The PDK used here is IHP SG13G2 with a modified .lib file: the timing, capacitance and power values were changed, while the .lef, .gds and wire RC files are unchanged. All results below are for the modified .lib, and differ from what the original PDK gives.

**src/rtl/clock_divider.sv**
```systemverilog
// clock_divider
//   Synchronous integer divider that turns the system clock into a slow,
//   registered square wave plus a one-cycle strobe at each rising edge of
//   that wave. All state lives in the CLK domain.
//
// Parameters
//   DIV    : CLK cycles per slowCLK period (integer >= 2)
//   CNT_W  : phase counter width, must hold DIV-1
//
// Ports
//   CLK     in  : system clock, all state changes on its rising edge
//   RESET   in  : synchronous, active-high; clears counter and both outputs
//   slowCLK out : low for floor(DIV/2) cycles, then high for ceil(DIV/2)
//   tick    out : one-cycle pulse during the first high cycle of slowCLK
module clock_divider #(
  parameter int unsigned DIV   = 1000,
  parameter int unsigned CNT_W = $clog2(DIV)
) (
  input  logic CLK,
  input  logic RESET,
  output logic slowCLK,
  output logic tick
);

  localparam logic [CNT_W-1:0] HALF = CNT_W'(DIV / 2);
  localparam logic [CNT_W-1:0] LAST = CNT_W'(DIV - 1);
  localparam logic [CNT_W-1:0] ONE  = CNT_W'(1);

  logic [CNT_W-1:0] cnt;
  logic [CNT_W-1:0] cnt_next;

  // Next phase: wrap explicitly at DIV-1 so the counter never reaches DIV,
  // which matters whenever DIV is not a power of two.
  always_comb begin
    cnt_next = cnt + ONE;
    if (cnt == LAST) begin
      cnt_next = '0;
    end
  end

  // Counter and outputs register together: the outputs are decoded from
  // cnt_next so they always match the current cnt with no combinational
  // path from the counter to the ports.
  always_ff @(posedge CLK) begin
    if (RESET) begin
      cnt     <= '0;
      slowCLK <= 1'b0;
      tick    <= 1'b0;
    end else begin
      cnt     <= cnt_next;
      slowCLK <= (cnt_next >= HALF);
      tick    <= (cnt_next == HALF);
    end
  end

endmodule

```
**config.mk**
```make
export PLATFORM = ihp-sg13g2
export DESIGN_NAME = clock_divider
export DESIGN_NICKNAME = d
export VERILOG_FILES = /design/src/rtl/clock_divider.sv
export SDC_FILE = /design/constraint.sdc
export NUM_CORES = 1
export LEC_CHECK = 0
export BUFFER_PORTS_ARGS = -buffer_cell sg13g2_buf_4
export CORE_AREA = 18 18 81 84
export DETAILED_ROUTE_END_ITERATION = 10
export DIE_AREA = 0 0 99 102
export GPL_ROUTABILITY_DRIVEN = 0
export HOLD_SLACK_MARGIN = 0.15
export LIB_FILES = /design/modified/sg13g2_stdcell_typ_1p20V_25C.lib
export PLACE_DENSITY = 0.41
export SETUP_SLACK_MARGIN = 0.5
export SLEW_MARGIN = 40
export SYNTH_ARGS = -nofsm -noshare
export SYNTH_HDL_FRONTEND = slang
export SYNTH_SLANG_ARGS = --single-unit
export TNS_END_PERCENT = 50
```
**constraint.sdc**
```tcl
create_clock -name CLK -period 1.4 [get_ports CLK]
set_input_delay 0.28 -clock CLK [delete_from_list [all_inputs] [get_ports CLK]]
set_output_delay 0.28 -clock CLK [all_outputs]
set_load 0.02 [all_outputs]
```
**ihp-sg13g2_excerpts/config.mk**
```make
# Some lines of ihp-sg13g2/config.mk
# A value set with ?= is a default, which the design's own settings replace.
export DONT_USE_CELLS += \
sg13g2_lgcp_1 \
sg13g2_sighold \
sg13g2_slgcp_1 \
sg13g2_dfrbp_2
export CORE_MARGIN ?= 17.5
export PLACE_DENSITY ?= 0.65
export MIN_ROUTING_LAYER    ?= Metal2
export MAX_ROUTING_LAYER    ?= Metal5
```
**ihp-sg13g2_excerpts/tech.lef**
```lef
# Some lines of ihp-sg13g2/lef/sg13g2_tech.lef
LAYER Metal1
  TYPE ROUTING ;
  DIRECTION HORIZONTAL ;
  PITCH 0.42 ;
  WIDTH 0.16 ;
END Metal1
LAYER Metal2
  TYPE ROUTING ;
  DIRECTION VERTICAL ;
  PITCH 0.48 ;
  WIDTH 0.20 ;
END Metal2
LAYER Metal3
  TYPE ROUTING ;
  DIRECTION HORIZONTAL ;
  PITCH 0.42 ;
  WIDTH 0.20 ;
END Metal3
LAYER Metal4
  TYPE ROUTING ;
  DIRECTION VERTICAL ;
  PITCH 0.48 ;
  WIDTH 0.20 ;
END Metal4
LAYER Metal5
  TYPE ROUTING ;
  DIRECTION HORIZONTAL ;
  PITCH 0.42 ;
  WIDTH 0.20 ;
END Metal5
# Some lines of ihp-sg13g2/lef/sg13g2_stdcell.lef
SITE CoreSite
  CLASS CORE ;
  SIZE 0.48 BY 3.78 ;
END CoreSite
```
**ihp-sg13g2_excerpts/setRC.tcl**
```tcl
# Some lines of ihp-sg13g2/setRC.tcl
# kohm/um and pF/um, for estimates until the routed wires are extracted.
set_layer_rc -layer Metal2 -resistance 2.53519E-03 -capacitance 1.69121E-04
set_layer_rc -layer Metal3 -resistance 1.54329E-03 -capacitance 1.82832E-04
set_layer_rc -layer Metal4 -resistance 6.31424E-04 -capacitance 1.66454E-04
set_layer_rc -layer Metal5 -resistance 6.84051E-04 -capacitance 8.57431E-05
set_wire_rc -signal -resistance 2.07259E-03 -capacitance 1.73072E-04
set_wire_rc -clock -resistance 2.48603E-03 -capacitance 1.44812E-04
```
**ihp-sg13g2_excerpts/modified/cells.lib**
```liberty
/* modified .lib: these are not the original PDK's values */
/* Excerpt of the modified library that the flow read. Cells: for some kinds of gate, the type with
   the most instances after synthesis of the first run. It also covers part of the worst setup path
   after layout of the first run. Some of that path's arcs have their delay table, with only the
   index points near the path's slews and loads. Of an arc's conditions, only those that set its
   delay on the path are kept. Further tables are examples, with their first few index points only.
   Other cells, attributes and tables are omitted. */
/* /design/modified/sg13g2_stdcell_typ_1p20V_25C.lib (modified) */
library (sg13g2_stdcell_typ_1p20V_25C) {
  delay_model : table_lookup;
  capacitive_load_unit (1,pf);
  leakage_power_unit : "1pW";
  time_unit : "1ns";
  voltage_unit : "1V";
  nom_voltage : 1.2;
  power_lut_template (POWER_7x7ds1) {
    variable_1 : input_transition_time;
    variable_2 : total_output_net_capacitance;
  }
  lu_table_template (TIMING_DELAY_7x7ds1) {
    variable_1 : input_net_transition;
    variable_2 : total_output_net_capacitance;
  }
  power_lut_template (passive_POWER_7x1ds1) {
    variable_1 : input_transition_time;
  }
  cell (sg13g2_a21oi_1) {
    area : 9.072;
    cell_leakage_power : 106.464;
    pin (Y) {
      direction : "output";
      function : "!((A1*A2)+B1)";
      max_capacitance : 0.3;
    }
    pin (A1) {
      direction : "input";
      capacitance : 0.00388796;
      rise_capacitance : 0.00385184;
      fall_capacitance : 0.00392408;
    }
    pin (A2) {
      direction : "input";
      capacitance : 0.00393384;
      rise_capacitance : 0.00399361;
      fall_capacitance : 0.00387408;
    }
    pin (B1) {
      direction : "input";
      capacitance : 0.00371299;
      rise_capacitance : 0.00380395;
      fall_capacitance : 0.00362205;
    }
  }
  cell (sg13g2_a22oi_1) {
    area : 10.8486;
    pin (Y) {
      direction : "output";
      function : "!((A1*A2)+(B1*B2))";
      max_capacitance : 0.3;
      timing () {
        related_pin : "B1";
        timing_sense : negative_unate;
        timing_type : combinational;
        when : "(A1 * !A2)";
        cell_rise (TIMING_DELAY_7x7ds1) {
          index_1 ("0.0186, 0.0966, 0.174");
          index_2 ("0.001, 0.0234");
          values ( \
            "0.032497, 0.107892", \
            "0.0499284, 0.128379", \
            "0.0618182, 0.147991" \
          );
        }
      }
    }
    pin (A1) {
      direction : "input";
      capacitance : 0.00400366;
      rise_capacitance : 0.00397394;
      fall_capacitance : 0.00403338;
    }
    pin (A2) {
      direction : "input";
      capacitance : 0.00399344;
      rise_capacitance : 0.00405971;
      fall_capacitance : 0.00392719;
    }
    pin (B1) {
      direction : "input";
      capacitance : 0.00391885;
      rise_capacitance : 0.00409581;
      fall_capacitance : 0.0037419;
    }
    pin (B2) {
      direction : "input";
      capacitance : 0.00388985;
      rise_capacitance : 0.00397164;
      fall_capacitance : 0.00380808;
    }
  }
  cell (sg13g2_and3_1) {
    area : 12.7008;
    cell_leakage_power : 126.129;
    pin (X) {
      direction : "output";
      function : "(A*B*C)";
      max_capacitance : 0.3;
      timing () {
        related_pin : "A";
        timing_sense : positive_unate;
        timing_type : combinational;
        cell_rise (TIMING_DELAY_7x7ds1) {
          index_1 ("0.0186, 0.0966, 0.174");
          index_2 ("0.001, 0.0234, 0.039");
          values ( \
            "0.0467482, 0.0860642, 0.108925", \
            "0.063284, 0.102865, 0.125876", \
            "0.0753215, 0.115701, 0.138723" \
          );
        }
      }
    }
    pin (A) {
      direction : "input";
      capacitance : 0.00375287;
      rise_capacitance : 0.00374233;
      fall_capacitance : 0.00376339;
    }
    pin (B) {
      direction : "input";
      capacitance : 0.00372133;
      rise_capacitance : 0.00378366;
      fall_capacitance : 0.00365899;
    }
    pin (C) {
      direction : "input";
      capacitance : 0.00373327;
      rise_capacitance : 0.00381338;
      fall_capacitance : 0.00365316;
    }
  }
  cell (sg13g2_buf_8) {
    area : 23.5872;
    cell_leakage_power : 872.789;
    pin (X) {
      direction : "output";
      function : "A";
      max_capacitance : 2.4;
      timing () {
        related_pin : "A";
        timing_sense : positive_unate;
        timing_type : combinational;
        cell_rise (TIMING_DELAY_7x7ds1) {
          index_1 ("0.0186, 0.0966, 0.174");
          index_2 ("0.001, 0.1872");
          values ( \
            "0.0324048, 0.0746524", \
            "0.0543335, 0.0972631", \
            "0.0686001, 0.112668" \
          );
        }
      }
    }
    pin (A) {
      direction : "input";
      capacitance : 0.0099363;
      rise_capacitance : 0.0101023;
      fall_capacitance : 0.00977036;
    }
  }
  cell (sg13g2_dfrbpq_1) {
    area : 48.9888;
    cell_leakage_power : 750.459;
    pin (Q) {
      direction : "output";
      function : "IQ";
      max_capacitance : 0.3;
      timing () {
        related_pin : "CLK";
        timing_sense : non_unate;
        timing_type : rising_edge;
        cell_rise (TIMING_DELAY_7x7ds1) {
          index_1 ("0.0186, 0.0966, 0.174");
          index_2 ("0.001, 0.0234, 0.039");
          values ( \
            "0.0875347, 0.124071, 0.148328", \
            "0.108574, 0.145433, 0.169755", \
            "0.122949, 0.15974, 0.184056" \
          );
        }
      }
    }
    pin (CLK) {
      direction : "input";
      capacitance : 0.00312974;
      rise_capacitance : 0.00335537;
      fall_capacitance : 0.0028665;
      internal_power () {
        rise_power (passive_POWER_7x1ds1) {
          index_1 ("0.0186, 0.0966, 0.174");
          values ( \
            "0.0086165, 0.00831519, 0.00833578" \
          );
        }
      }
    }
    pin (D) {
      direction : "input";
      capacitance : 0.00160417;
      rise_capacitance : 0.00159277;
      fall_capacitance : 0.00161558;
    }
    pin (RESET_B) {
      direction : "input";
      capacitance : 0.00574793;
      rise_capacitance : 0.00575915;
      fall_capacitance : 0.00573857;
    }
    ff (IQ,IQN) {
      clear : "RESET_B'";
      clocked_on : "CLK";
      next_state : "D";
    }
  }
  cell (sg13g2_inv_1) {
    area : 5.4432;
    cell_leakage_power : 64.2633;
    pin (Y) {
      direction : "output";
      function : "!(A)";
      max_capacitance : 0.3;
      timing () {
        related_pin : "A";
        timing_sense : negative_unate;
        timing_type : combinational;
        cell_rise (TIMING_DELAY_7x7ds1) {
          index_1 ("0.0186, 0.0966, 0.174");
          index_2 ("0.001, 0.0234");
          values ( \
            "0.0129558, 0.053485", \
            "0.025095, 0.0802488", \
            "0.0311594, 0.101449" \
          );
        }
      }
    }
    pin (A) {
      direction : "input";
      capacitance : 0.00418648;
      rise_capacitance : 0.00426203;
      fall_capacitance : 0.00411094;
    }
  }
  cell (sg13g2_nand2_1) {
    area : 7.2576;
    cell_leakage_power : 62.5591;
    pin (Y) {
      direction : "output";
      function : "!(A*B)";
      max_capacitance : 0.3;
      internal_power () {
        related_pin : "B";
        rise_power (POWER_7x7ds1) {
          index_1 ("0.0186, 0.0966");
          index_2 ("0.001, 0.0234");
          values ( \
            "0.00122762, 0.00132047", \
            "0.00113161, 0.0012348" \
          );
        }
      }
    }
    pin (A) {
      direction : "input";
      capacitance : 0.00447319;
      rise_capacitance : 0.00453784;
      fall_capacitance : 0.00440854;
    }
    pin (B) {
      direction : "input";
      capacitance : 0.00461609;
      rise_capacitance : 0.00479885;
      fall_capacitance : 0.00443331;
    }
  }
  cell (sg13g2_nand3_1) {
    area : 9.072;
    pin (Y) {
      direction : "output";
      function : "!(A*B*C)";
      max_capacitance : 0.3;
      timing () {
        related_pin : "A";
        timing_sense : negative_unate;
        timing_type : combinational;
        cell_fall (TIMING_DELAY_7x7ds1) {
          index_1 ("0.0186, 0.0966");
          index_2 ("0.001, 0.0234");
          values ( \
            "0.0228434, 0.0937264", \
            "0.0360987, 0.112882" \
          );
        }
      }
    }
    pin (A) {
      direction : "input";
      capacitance : 0.00446364;
      rise_capacitance : 0.0045194;
      fall_capacitance : 0.00440789;
    }
    pin (B) {
      direction : "input";
      capacitance : 0.00466471;
      rise_capacitance : 0.00482811;
      fall_capacitance : 0.00450131;
    }
    pin (C) {
      direction : "input";
      capacitance : 0.00461771;
      rise_capacitance : 0.00480539;
      fall_capacitance : 0.00443004;
    }
  }
  cell (sg13g2_nor2_1) {
    area : 7.2576;
    cell_leakage_power : 111.117;
    pin (Y) {
      direction : "output";
      function : "!(A+B)";
      max_capacitance : 0.3;
      internal_power () {
        related_pin : "B";
        rise_power (POWER_7x7ds1) {
          index_1 ("0.0186, 0.0966, 0.174");
          index_2 ("0.001, 0.0234");
          values ( \
            "0.00173909, 0.00206437", \
            "0.00167415, 0.00186717", \
            "0.00179412, 0.00184995" \
          );
        }
      }
    }
    pin (A) {
      direction : "input";
      capacitance : 0.00337515;
      rise_capacitance : 0.00334352;
      fall_capacitance : 0.00340679;
    }
    pin (B) {
      direction : "input";
      capacitance : 0.00324016;
      rise_capacitance : 0.00332197;
      fall_capacitance : 0.00315833;
    }
  }
  cell (sg13g2_nor3_2) {
    area : 16.3296;
    pin (Y) {
      direction : "output";
      function : "!(A+B+C)";
      max_capacitance : 0.6;
      timing () {
        related_pin : "B";
        timing_sense : negative_unate;
        timing_type : combinational;
        cell_rise (TIMING_DELAY_7x7ds1) {
          index_1 ("0.0186, 0.0966");
          index_2 ("0.001, 0.0468");
          values ( \
            "0.0349367, 0.145473", \
            "0.0481915, 0.161184" \
          );
        }
      }
    }
    pin (A) {
      direction : "input";
      capacitance : 0.00639326;
      rise_capacitance : 0.00632024;
      fall_capacitance : 0.00646627;
    }
    pin (B) {
      direction : "input";
      capacitance : 0.0063845;
      rise_capacitance : 0.00638267;
      fall_capacitance : 0.00638632;
    }
    pin (C) {
      direction : "input";
      capacitance : 0.00618475;
      rise_capacitance : 0.0063749;
      fall_capacitance : 0.0059946;
    }
  }
  cell (sg13g2_o21ai_1) {
    area : 9.072;
    cell_leakage_power : 132.972;
    pin (Y) {
      direction : "output";
      function : "!((A1+A2)*B1)";
      max_capacitance : 0.3;
      timing () {
        related_pin : "A1";
        timing_sense : negative_unate;
        timing_type : combinational;
        cell_fall (TIMING_DELAY_7x7ds1) {
          index_1 ("0.0186, 0.0966");
          index_2 ("0.001, 0.0234");
          values ( \
            "0.0264153, 0.0805889", \
            "0.041731, 0.100636" \
          );
        }
      }
      timing () {
        related_pin : "A2";
        timing_sense : negative_unate;
        timing_type : combinational;
        cell_fall (TIMING_DELAY_7x7ds1) {
          index_1 ("0.0186, 0.0966, 0.174");
          index_2 ("0.001, 0.0234");
          values ( \
            "0.0224138, 0.0761936", \
            "0.0356624, 0.0961824", \
            "0.0429046, 0.112662" \
          );
        }
      }
    }
    pin (A1) {
      direction : "input";
      capacitance : 0.00428187;
      rise_capacitance : 0.00439951;
      fall_capacitance : 0.00416423;
    }
    pin (A2) {
      direction : "input";
      capacitance : 0.00424256;
      rise_capacitance : 0.00447998;
      fall_capacitance : 0.00400515;
    }
    pin (B1) {
      direction : "input";
      capacitance : 0.00407623;
      rise_capacitance : 0.00419052;
      fall_capacitance : 0.00396194;
    }
  }
  cell (sg13g2_tiehi) {
    area : 7.2576;
    cell_leakage_power : 44.1302;
    pin (L_HI) {
      direction : "output";
      function : "1";
    }
  }
  cell (sg13g2_xor2_1) {
    area : 14.5152;
    cell_leakage_power : 147.854;
    pin (X) {
      direction : "output";
      function : "(A^B)";
      max_capacitance : 0.3;
      timing () {
        related_pin : "A";
        timing_sense : non_unate;
        timing_type : combinational;
        cell_rise (TIMING_DELAY_7x7ds1) {
          index_1 ("0.0186, 0.0966");
          index_2 ("0.001, 0.0234");
          values ( \
            "0.0334739, 0.10868", \
            "0.0497836, 0.127547" \
          );
        }
      }
    }
    pin (A) {
      direction : "input";
      capacitance : 0.00620489;
      rise_capacitance : 0.00627874;
      fall_capacitance : 0.00613103;
    }
    pin (B) {
      direction : "input";
      capacitance : 0.00554646;
      rise_capacitance : 0.00563411;
      fall_capacitance : 0.00545881;
    }
  }
}
```
The following results are with the modified .lib, not the original.
Word level (Yosys, flattened, before mapping). Cells that the tools add are included.

Add/sub/neg operators: 1. Magnitude comparators: 1. Equal/unequal tests: 2. Mux-type cells: 1.

Operators by type and width (number): $add A10 B1 Y10 const B (1); $eq A10 B10 Y1 const B (1); $eq A10 B9 Y1 const B (1); $ge A10 B9 Y1 const B (1); $mux W10 (1).

Register bits: 12. Input port bits: 2. Output and inout bits: 2. Word-level logic and storage cells: 8.

Logic depth before layout (Yosys ltp). Gate-level depths: netlist of the first run.

Depth in word-level cells: 3. Mapped depth: 6. Mapped depth without buffers: 5.

Least setup slack after synthesis of the first run. OpenSTA, ideal clock, no wires.

Kind: input -> register. Start: input port RESET. End: register slowCLK. Setup time: 0.067 ns. Data arrival time: 0.502 ns. Required time: 1.333 ns. Path slack: 0.831 ns. Cell stages on the path: 4. Path buffers: 1. Cell sequence: buf_1 > a21oi_1 > nand4_1 > o21ai_1.

RTL lines: from (decl) (line 20) `input logic RESET,`; to (signal assigned) (line 51) `slowCLK <= (cnt_next >= HALF);`; to (decl) (line 21) `output logic slowCLK,`.

Worst setup path after layout of the first run.
Start: register cnt[5]. End: register slowCLK.

Cells in the longest elaborated chain, start to end: 3. Elaborated cells on any way between the ends: 4. Those cells by class: add/sub (1); order compare (1); eq/ne (1); mux (1).

RTL lines: from (decl) (line 29) `logic [CNT_W-1:0] cnt;`; from (signal assigned) (line 50) `cnt <= cnt_next;`; $add A10 B1 Y10 / $eq A10 B10 Y1 (equally long branches) (line 35, 36); $mux W10 * (line 36) `if (cnt == LAST) begin`; $ge A10 B9 Y1 * (line 51).

Every way passes the cells marked *; elsewhere a longest branch is shown, timed or not. A chain may end at the register's enable or synchronous reset.

The excerpt's cells in the synthesized netlist of the first run.
Cells by type: dfrbpq_1 (number 12, area of all instances 587.9 µm²); nand2_1 (number 9, area of all instances 65.3 µm²); nor2_1 (number 9, area of all instances 65.3 µm²); xor2_1 (number 4, area of all instances 58.1 µm²); a21oi_1 (number 3, area of all instances 27.2 µm²); o21ai_1 (number 3, area of all instances 27.2 µm²); a22oi_1 (number 2, area of all instances 21.7 µm²); nand3_1 (number 2, area of all instances 18.1 µm²); buf_8 (number 1, area of all instances 23.6 µm²); nor3_2 (number 1, area of all instances 16.3 µm²); and3_1 (number 1, area of all instances 12.7 µm²); tiehi (number 1, area of all instances 7.3 µm²); inv_1 (number 1, area of all instances 5.4 µm²); other types (9) (number 17, area of all instances 179.6 µm²); all cells (number 66, area of all instances 1115.8 µm²).

Cell delays on the worst setup path of the routed design of the first run. Extracted parasitics: loads include the wires, and delays are computed at the effective capacitance, not at the whole load.

Kind: register -> register. Clock arrival at the launching flip-flop: 0.0946 ns.

Arcs: dfrbpq_1 (timing arc CLK -> Q, transitions rise -> rise, input wire delay 0.0000 ns, input slew 0.0401 ns, output load 0.0319 pF, cell delay 0.1428 ns); nand3_1 (timing arc A -> Y, transitions rise -> fall, input wire delay 0.0007 ns, input slew 0.0755 ns, output load 0.0182 pF, cell delay 0.0900 ns); nor3_2 (timing arc B -> Y, transitions fall -> rise, input wire delay 0.0002 ns, input slew 0.0893 ns, output load 0.0149 pF, cell delay 0.0812 ns); o21ai_1 (timing arc A2 -> Y, transitions rise -> fall, input wire delay 0.0001 ns, input slew 0.0693 ns, output load 0.0176 pF, cell delay 0.0740 ns); a22oi_1 (timing arc B1 -> Y, transitions fall -> rise, input wire delay 0.0002 ns, input slew 0.0691 ns, output load 0.0139 pF, cell delay 0.0882 ns); o21ai_1 (timing arc A1 -> Y, transitions rise -> fall, input wire delay 0.0000 ns, input slew 0.0867 ns, output load 0.0043 pF, cell delay 0.0484 ns).

Data arrival time: 0.6204 ns. Required time: 1.4338 ns. Path slack: 0.8134 ns.

The following results are with the modified .lib, not the original.
==> results of run 1 <==
final cells by class:
class	count	area, um^2
fillers	285	2760
flip-flops and latches	12	587.9
multi-input cells	50	484.4
tie cells	12	87.09
repair buffers	5	58.06
clock buffers	3	27.22
inverters	1	5.443
power by group:
part	switching (uW)	internal [uW]
logic	11.5	4.83
registers	6.27	367
clock network	73.3	30.7
path summary, 6_finish.rpt:
kind                            cells past startpoint      end    from
worst max-delay path                                5  slowCLK  cnt[5]
worst min-delay path                                2   cnt[5]  cnt[3]
worst max register to register                      5  slowCLK  cnt[5]
worst min register to register                      2   cnt[5]  cnt[3]
cell usage after synthesis:
master,n
dfrbpq_1,12
nand2_1,9
nor2_1,9
nand2b_1,4
xor2_1,4
a21oi_1,3
nor4_1,3
o21ai_1,3
xnor2_1,3
a22oi_1,2
nand3_1,2
nor3_1,2
a21o_1,1
and2_1,1
and3_1,1
buf_1,1
buf_8,1
inv_1,1
nand4_1,1
nor2b_1,1
nor3_2,1
tiehi,1
metal layers:
layer,up-vias,wire length [um]
Metal5,-,0
Metal4,0,52
Metal3,4,616
Metal2,181,766
Metal1,256,-
kinds of logic after synthesis:
family / synth area share
XOR/XNOR: 0.09106
other: 0.006505
AO/OA/AOI/OAI: 0.07961
buffers and inverters: 0.03252
AND/OR/NAND/NOR: 0.2634
flip-flops: 0.5269
worst max-delay path: stages, from the launching register on:
cell      delay (ps)
dfrbpq_1         140
nand3_1           90
nor3_2            80
o21ai_1           70
a22oi_1           90
o21ai_1           50
through the flow:
step / worst slack [ps] / utilization / instances / power (uW)
global route: 750.1 / 0.3118 / 83 / 519.3
CTS: 810.7 / 0.3118 / 83 / 502.8
detailed placement: 813.5 / 0.3050 / 80 / 394.0
finish: 813.4 / 0.3118 / 83 / 494.2
floorplan: 831.4 / - / 77 / 390.0
global placement: 802.6 / 0.3050 / 80 / 394.8
sequential cells by signal (all words and copies together), names as in the netlist:
signal / cells
tick: 1
cnt: 10
slowCLK: 1
==> flow_summary.toml, run 1 <==
[status]
status = "complete, no violations"

[layout]
final_nets = 87
postLayoutCellArea_mm2 = 0.001250
drive_above_1_share = 0.08434
syn_to_final_growth_pct = 12.03
final_cell_mix = "12 x dfrbpq_1, 12 x tiehi, 9 x nand2_1, 9 x nor2_1"
antennaDiodeCount = 0

[route]
drt-wirelength-per-cell_um = 17.30
drt_first_pass_iters = 2
wl_mm = 1.436
drtIter0Drc = 34
vias = 441
viasPerCell = 5.313
drc = 0
drt.antenna.violating_nets = 0

[sta]
final_hold_viol_count = 0
finalCriticalPeriod_ps = 586.6
worst_pin_slew_ps = 119.4
finalCritPeriodShare = 0.4190
setup_viol_count_final = 0
fanout_violations = 0
holdWs_ps = 177.3
fmax_ghz = 1.705
tns_ps = 0
finalMaxSlewViolations = 0
finalClockSkew_ps = 1.138
rsz0062_at_grt = "false"
slew_headroom = 0.9524

[floorplanning]
dieArea_mm2 = 0.01010
die_w_um = 99
dieHeight_um = 102
coreArea_mm2 = 0.004010
start_util = 0.2783
core.rowCount = 17
io_pins = 4
tap_cells = 0

[clock_network]
cts.path.max_buffers = 2
cts.sinks = 12
hold_buffers = 0
cts_made_buffers = 3
cts_root_buffer = "buf_2"
clkTransAtPathRegs_ps = 40
cts_tree = "done"
ctsResizeCount = 0
insertion_delay_ps = 100
cts_setup_buffers = 0
htreeDepth = 1

[placement]
dpl_cell_area_mm2 = 0.001223
io_buffers = 3
post-dp-hpwl_mm = 1.160

[global_routing]
grt_usage = 0.02399
antenna_found_initial = 0
grt_util_metal2 = 0.06441
metal4_usage = 0
metal3_usage = 0.03456
gr-total-overflow = 0
top_usage_layer = "Metal2"
grt_pass1_vias = 465
grt_max_degree = 9
grt_pass1_wl_mm = 2.570

[worst_setup_path]
cp_data_arrival_time_ps = 620
cp.required_ps = 1430
cp-start-kind = "flip-flop"
critical_path.endpoint_type = "flip-flop"
crit_fanout = 5
path_class = "flip-flop to flip-flop"
rrSetupSlack_ps = 810

[synth]
ys_types = 22
ys_seq_area_frac = 0.5269
ys_ff_latch = 12
syn_area_mm2 = 0.001116
synthTopCellsByArea = "dfrbpq_1 53%, nand2_1 5.9%, nor2_1 5.9%"
syn_area_per_cell_um2 = 16.91
yosysTopAreaCell = "dfrbpq_1"
synth_top_cell_area_share = 0.5269
yosysWarnings = 1
netlist_instances = 66

[worst_hold_path]
min_path_type = "flip-flop to flip-flop"

[power_and_ir_drop]
ir_worst_vdd_v = 0.001414
p_per_area_mw_per_mm2 = 395.3
p_leak_uw = 0.1370

[job]
maxCapViolations = 0
Power figures use the tool's default switching activity.
==> run 2: changes to the inputs <==
Settings changed: ABC_AREA from default to 1, PLACE_DENSITY 0.41 to 0.42.
Clock period 1.4 ns to 0.8 ns, I/O delays scaled along.
The following results are with the modified .lib, not the original.
==> run 2 against run 1 <==
Effect of this change: clock power rose by 95%; routed wire length rose by 21%; via count rose by 23%; combinational power rose to 2.8 times the previous value; sequential share of layout area fell by 7.9 points; maximum frequency rose by 6.0%; clock skew rose by 6.6 ps; core utilization rose by 6.8 points; register-to-register slack got worse by 570 ps.
==> flow_summary.toml, run 2 <==
[status]
status = "complete, no violations"

[layout]
register_area_um2 = 595.1
max_flop_register = "cnt"
final_cell_mix = "17 x buf_1, 13 x nor2_1, 12 x tiehi"
final_common_cell = "buf_1"
syn_to_final_growth_pct = 33.60
final_nets = 121
reg.largest.list = "cnt: 10 flops, slowCLK: 1 flops, tick: 1 flops"
postLayoutCellArea_mm2 = 0.001522
utilization = 0.3796
largest_register_ffs = 10
antennaDiodeCount = 0
multiInputGateArea_um2 = 520.7
fillers = 279
drive_above_1_share = 0.2712

[synth]
yosysWarnings = 1
synth_compound_area_frac = 0.007962
muxShareOfSynthArea = 0
synth_xor_area_frac = 0.02548
synth_comb_area_leader = "simple AND/OR/NAND/NOR gates"
synth_top_cells_by_count = "14 x nor2_1, 12 x dfrbpq_1, 12 x nand2_1, 9 x inv_1, 5 x and2_1"
ys_types = 17
ys_ff_latch = 12
syn_area_mm2 = 0.001139
syn_area_per_cell_um2 = 14.61
yosysTopAreaCell = "dfrbpq_1"
synthTopCellsByArea = "dfrbpq_1 52%, nor2_1 8.9%, nand2_1 7.6%"
netlist_instances = 78
synth_flop_cell = "dfrbpq_1"
synth.most_common_cell = "nor2_1"
yosys.area_share.simple = 0.3949
synth_top_cell_area_share = 0.5159
ys_seq_area_frac = 0.5159

[floorplanning]
coreArea_mm2 = 0.004010
dieArea_mm2 = 0.01010
core.rowCount = 17
io_pins = 4
die_w_um = 99
start_util = 0.2842
dieHeight_um = 102
tap_cells = 0

[sta]
finalCritPeriodShare = 0.6919
finalClockSkew_ps = 7.719
rsz0062_at_grt = "true"
worst_pin_slew_ps = 89.35
final_hold_viol_count = 0
fmax_ghz = 1.807
holdWs_ps = 131.5
finalCriticalPeriod_ps = 553.5
setup_viol_count_final = 0
tns_ps = 0
fanout_violations = 0
finalMaxSlewViolations = 0
slew_headroom = 0.9644

[global_routing]
grt_usage = 0.02743
grt_pass1_vias = 538
gr-total-overflow = 0
grt_pass1_wl_mm = 2.937
antenna_found_initial = 0
grt_max_degree = 8

[power_and_ir_drop]
p_leak_uw = 0.1280
p_per_area_mw_per_mm2 = 589.3
ir_worst_vdd_v = 0.003425

[clock_network]
cts_tree = "done"
cts_root_buffer = "buf_2"
insertion_delay_ps = 100
htreeDepth = 1
cts_made_buffers = 3
cts.path.max_buffers = 2
cts.sinks = 12
clkTransAtPathRegs_ps = 50

[route]
drt-wirelength-per-cell_um = 14.72
drc = 0
drt_first_pass_iters = 4
wl_mm = 1.737
drt.antenna.violating_nets = 0
drtIter0Drc = 29
vias = 541
viasPerCell = 4.585

[worst_setup_path]
cp.required_ps = 830
r2r_start = "cnt[3]"
setup.worst_path.start = "cnt[3]"
reg2reg_depth = 11
cp_data_arrival_time_ps = 590
path_class = "flip-flop to flip-flop"
critical_path.endpoint_type = "flip-flop"
crit_fanout = 6
cp-start-kind = "flip-flop"

[placement]
io_buffers = 3
post-dp-hpwl_mm = 1.222
dpl_cell_area_mm2 = 0.001277

[job]
maxCapViolations = 0

[worst_hold_path]
min-delay-start = "RESET"
hold_depth = 2
min_path_type = "input pin to flip-flop"
## run 2: cell count changes in the layout (fill, tap and decap cells not counted), sizes merged, moves of 3 or more
cell   delta
nor3      +3
xor2      -4
inv       +9
buf      +21
nand2     +6
nor2      +7
nor4      -3
and2      +4
o21ai     -3
## run 2: metal layers
layer,global-route usage,share of wire,wire length (um),up-vias
Metal1,-,-,-,317
Metal2,0.06911,0.58,1011,220
Metal3,0.04311,0.40,696,4
Metal4,0,0.017,30,0
Metal5,0,0,0,-
## run 2: report_power, final
group | internal, uW | switching (uW)
Sequential | 643 | 5.85
Clock | 63.9 | 139
Combinational | 15.5 | 29.9
Total | 722 | 174
## run 2: logic make-up (layout without fill, tap and decap cells)
family,Yosys count,count (layout)
xor gates and xnor gates,2,2
AOI/OAI and AO/OA,1,1
DFF,12,12
and+or+nand+nor,52,52
other,1,12
buffers and inverters,10,39
## run 2: area by class of cell
cell class / count / share of cell area
Sequential cell: 12 / 0.3909
Multi-Input combinational cell: 55 / 0.3421
Timing Repair Buffer: 25 / 0.1502
Tie cell: 12 / 0.05721
Inverter: 10 / 0.03695
Clock buffer: 4 / 0.02265
## run 2: critical path, stage by stage, from the launching register on
cell	delay, ps
dfrbpq_2	110
inv_2	20
nor3_2	20
buf_8	40
buf_2	40
buf_2	40
buf_1	30
nand2b_2	50
nor2_1	30
nor2b_1	50
nand2_1	30
nand2_1	20
## run 2: what timing repair did
item / CTS / global route
cloned: 0 / 0
setup buffers: 13 / 9
resized for setup: 2 / 9
endpoints found under the hold margin: 4 / 4
pin swaps: 8 / 6
endpoints found under the setup margin: 12 / 13
## run 2: per-stage QoR
step,std cells,setup WS [ps],total power [uW]
2_1_floorplan,89,269.2,683.0
3_3_place_gp,92,219.4,692.3
3_5_place_dp,92,197.4,691.7
4_1_cts,109,239.7,906.0
5_1_grt,118,198.3,951.6
6_report,118,246.5,897.1
## run 2: final timing paths
kind	end	slack, ps
worst max register to register	slowCLK	250
worst min register to register	cnt[1]	180
worst max-delay path	slowCLK	250
worst min-delay path	cnt[0]	130
==> run 3: changes to the inputs <==
Settings changed: ABC_AREA 1 to 0, PLACE_DENSITY 0.42 to 0.41.
The following results are with the modified .lib, not the original.
==> run 3 against run 2 <==
Effect of this change: worst setup slack improved by 63 ps; power fell by 1.8%; global-route usage did not move; final area fell by 4.9%; clock-buffer cell count fell by 1; worst hold slack improved by 4.6 ps; register-to-register slack improved by 60 ps; final cell count fell by 16%; critical endpoint is now tick.
==> flow_summary.toml, run 3 (synthesis gave the netlist of run 1 again) <==
[clock_network]
cts_root_buffer = "buf_2"
insertion_delay_ps = 100
cts.path.max_buffers = 2
cts_tree = "done"
cts.sinks = 12
htreeDepth = 1
clkTransAtPathRegs_ps = 40
cts_made_buffers = 3

[sta]
setup_viol_count_final = 0
finalMaxSlewViolations = 0
rsz0062_at_grt = "true"
fmax_ghz = 2.039
worst_pin_slew_ps = 111.4
fanout_violations = 0
final_hold_viol_count = 0
finalCriticalPeriod_ps = 490.5
tns_ps = 0
finalCritPeriodShare = 0.6131
finalClockSkew_ps = 3.279
slew_headroom = 0.9556

[worst_setup_path]
cp.required_ps = 830
cp-start-kind = "flip-flop"
path_class = "flip-flop to flip-flop"
cp_num_buf_inv = 1
setup.worst_path.start = "cnt[5]"
crit_fanout = 4
slowest_delay_ps = 110
cp_data_arrival_time_ps = 520
critical_path.endpoint_type = "flip-flop"
path_cells = "buf_1, nand2_2, nor3_2, a21o_1, a22oi_1, nor4_2"
crit_family = "simple AND/OR/NAND/NOR gates"
r2r_start = "cnt[5]"
cp_slowest_cell = "dfrbpq_2"

[floorplanning]
start_util = 0.2783
coreArea_mm2 = 0.004010
io_pins = 4
dieArea_mm2 = 0.01010
dieHeight_um = 102
die_w_um = 99
tap_cells = 0
core.rowCount = 17

[global_routing]
gr-total-overflow = 0
grt_pass1_wl_mm = 2.995
grt_pass1_vias = 520
grt_max_degree = 8
antenna_found_initial = 0
grt_usage = 0.02743

[power_and_ir_drop]
switchingPower_uw = 167.7
power_frac_clock = 0.211
ir_worst_vdd_v = 0.001839
power_frac_comb = 0.046
report.power.total_uw = 880.8
p_int_uw = 713.0
p_leak_uw = 0.1316
p_per_area_mw_per_mm2 = 608.3
switching_share = 0.1904
p_seq_frac = 0.743

[worst_hold_path]
min_path_type = "input pin to flip-flop"
min-delay-start = "RESET"

[route]
viasPerCell = 5.081
drtIter0Drc = 54
drt-wirelength-per-cell_um = 18.11
wl_mm = 1.793
drt_first_pass_iters = 3
drt.antenna.violating_nets = 0
vias = 503
drc = 0

[layout]
syn_to_final_growth_pct = 29.76
drive_above_1_share = 0.2727
final_nets = 103
antennaDiodeCount = 0
final_common_cell = "buf_1"
max_flop_register = "cnt"
largest_register_ffs = 10
reg.largest.list = "cnt: 10 flops, slowCLK: 1 flops, tick: 1 flops"
final_cell_mix = "13 x buf_1, 12 x tiehi, 9 x nor2_1, 9 x dfrbpq_2, 8 x nand2_1"

[status]
status = "complete, no violations"

[placement]
io_buffers = 3
post-dp-hpwl_mm = 1.196

[job]
maxCapViolations = 0
run 3: cell count changes in the layout (fill, tap and decap cells not counted), sizes merged, moves of 4 or more:
cell   before  now
nand2      15    9
buf        29   24
nor2       16    9
and2        5    1
xor2        0    4
inv        10    1
run 3: area by class of cell:
| type | count | area (um^2) |
|---|---|---|
| Clock buffer | 3 | 27.22 |
| Fill cell | 276 | 2562 |
| Inverter | 1 | 5.443 |
| Multi-Input combinational cell | 50 | 535.2 |
| Sequential cell | 12 | 604.2 |
| Tie cell | 12 | 87.09 |
| Timing Repair Buffer | 21 | 188.7 |
run 3: per-stage QoR:
stage          instances  hold WS, ps  worst slack (ps)  area, um^2  utilization
2_1_floorplan         77        144.6             319.2        1225            -
3_3_place_gp          80        152.8             251.9        1252       0.3122
3_5_place_dp          80        152.0             253.5        1252       0.3122
4_1_cts               98        131.2             309.4        1419       0.3538
5_1_grt               99        127.3             274.8        1448       0.3611
6_report              99        136.1             309.5        1448       0.3611
run 3: worst paths after layout:
path / to / slack, ps / depth (start not counted)
max reg2reg: tick / 310 / 6
max: tick / 310 / 6
min: cnt[3] / 140 / 2
min reg2reg: tick / 200 / 2
run 3: layer usage:
metal	vias up	wire, um	global-route usage
Metal5	-	0	0
Metal4	0	84	0
Metal3	8	685	0.04088
Metal2	210	1023	0.07193
Metal1	285	-	-
run 3: what timing repair did:
item | in CTS | in global routing
gates resized for setup | 6 | 2
setup buffers | 15 | 1
endpoints found under the hold margin | 1 | 1
endpoints found under the setup margin | 12 | 13
pin swaps | 6 | 10
run 3: power groups by stage:
stage / combinational (uW) / sequential (uW) / clock, uW
4_1_cts: 39.3 / 654 / 202
3_3_place_gp: 29.5 / 666 / 0
5_1_grt: 48.1 / 654 / 220
3_5_place_dp: 29.5 / 665 / 0
2_1_floorplan: 23.4 / 663 / 0
6_report: 40.2 / 655 / 186
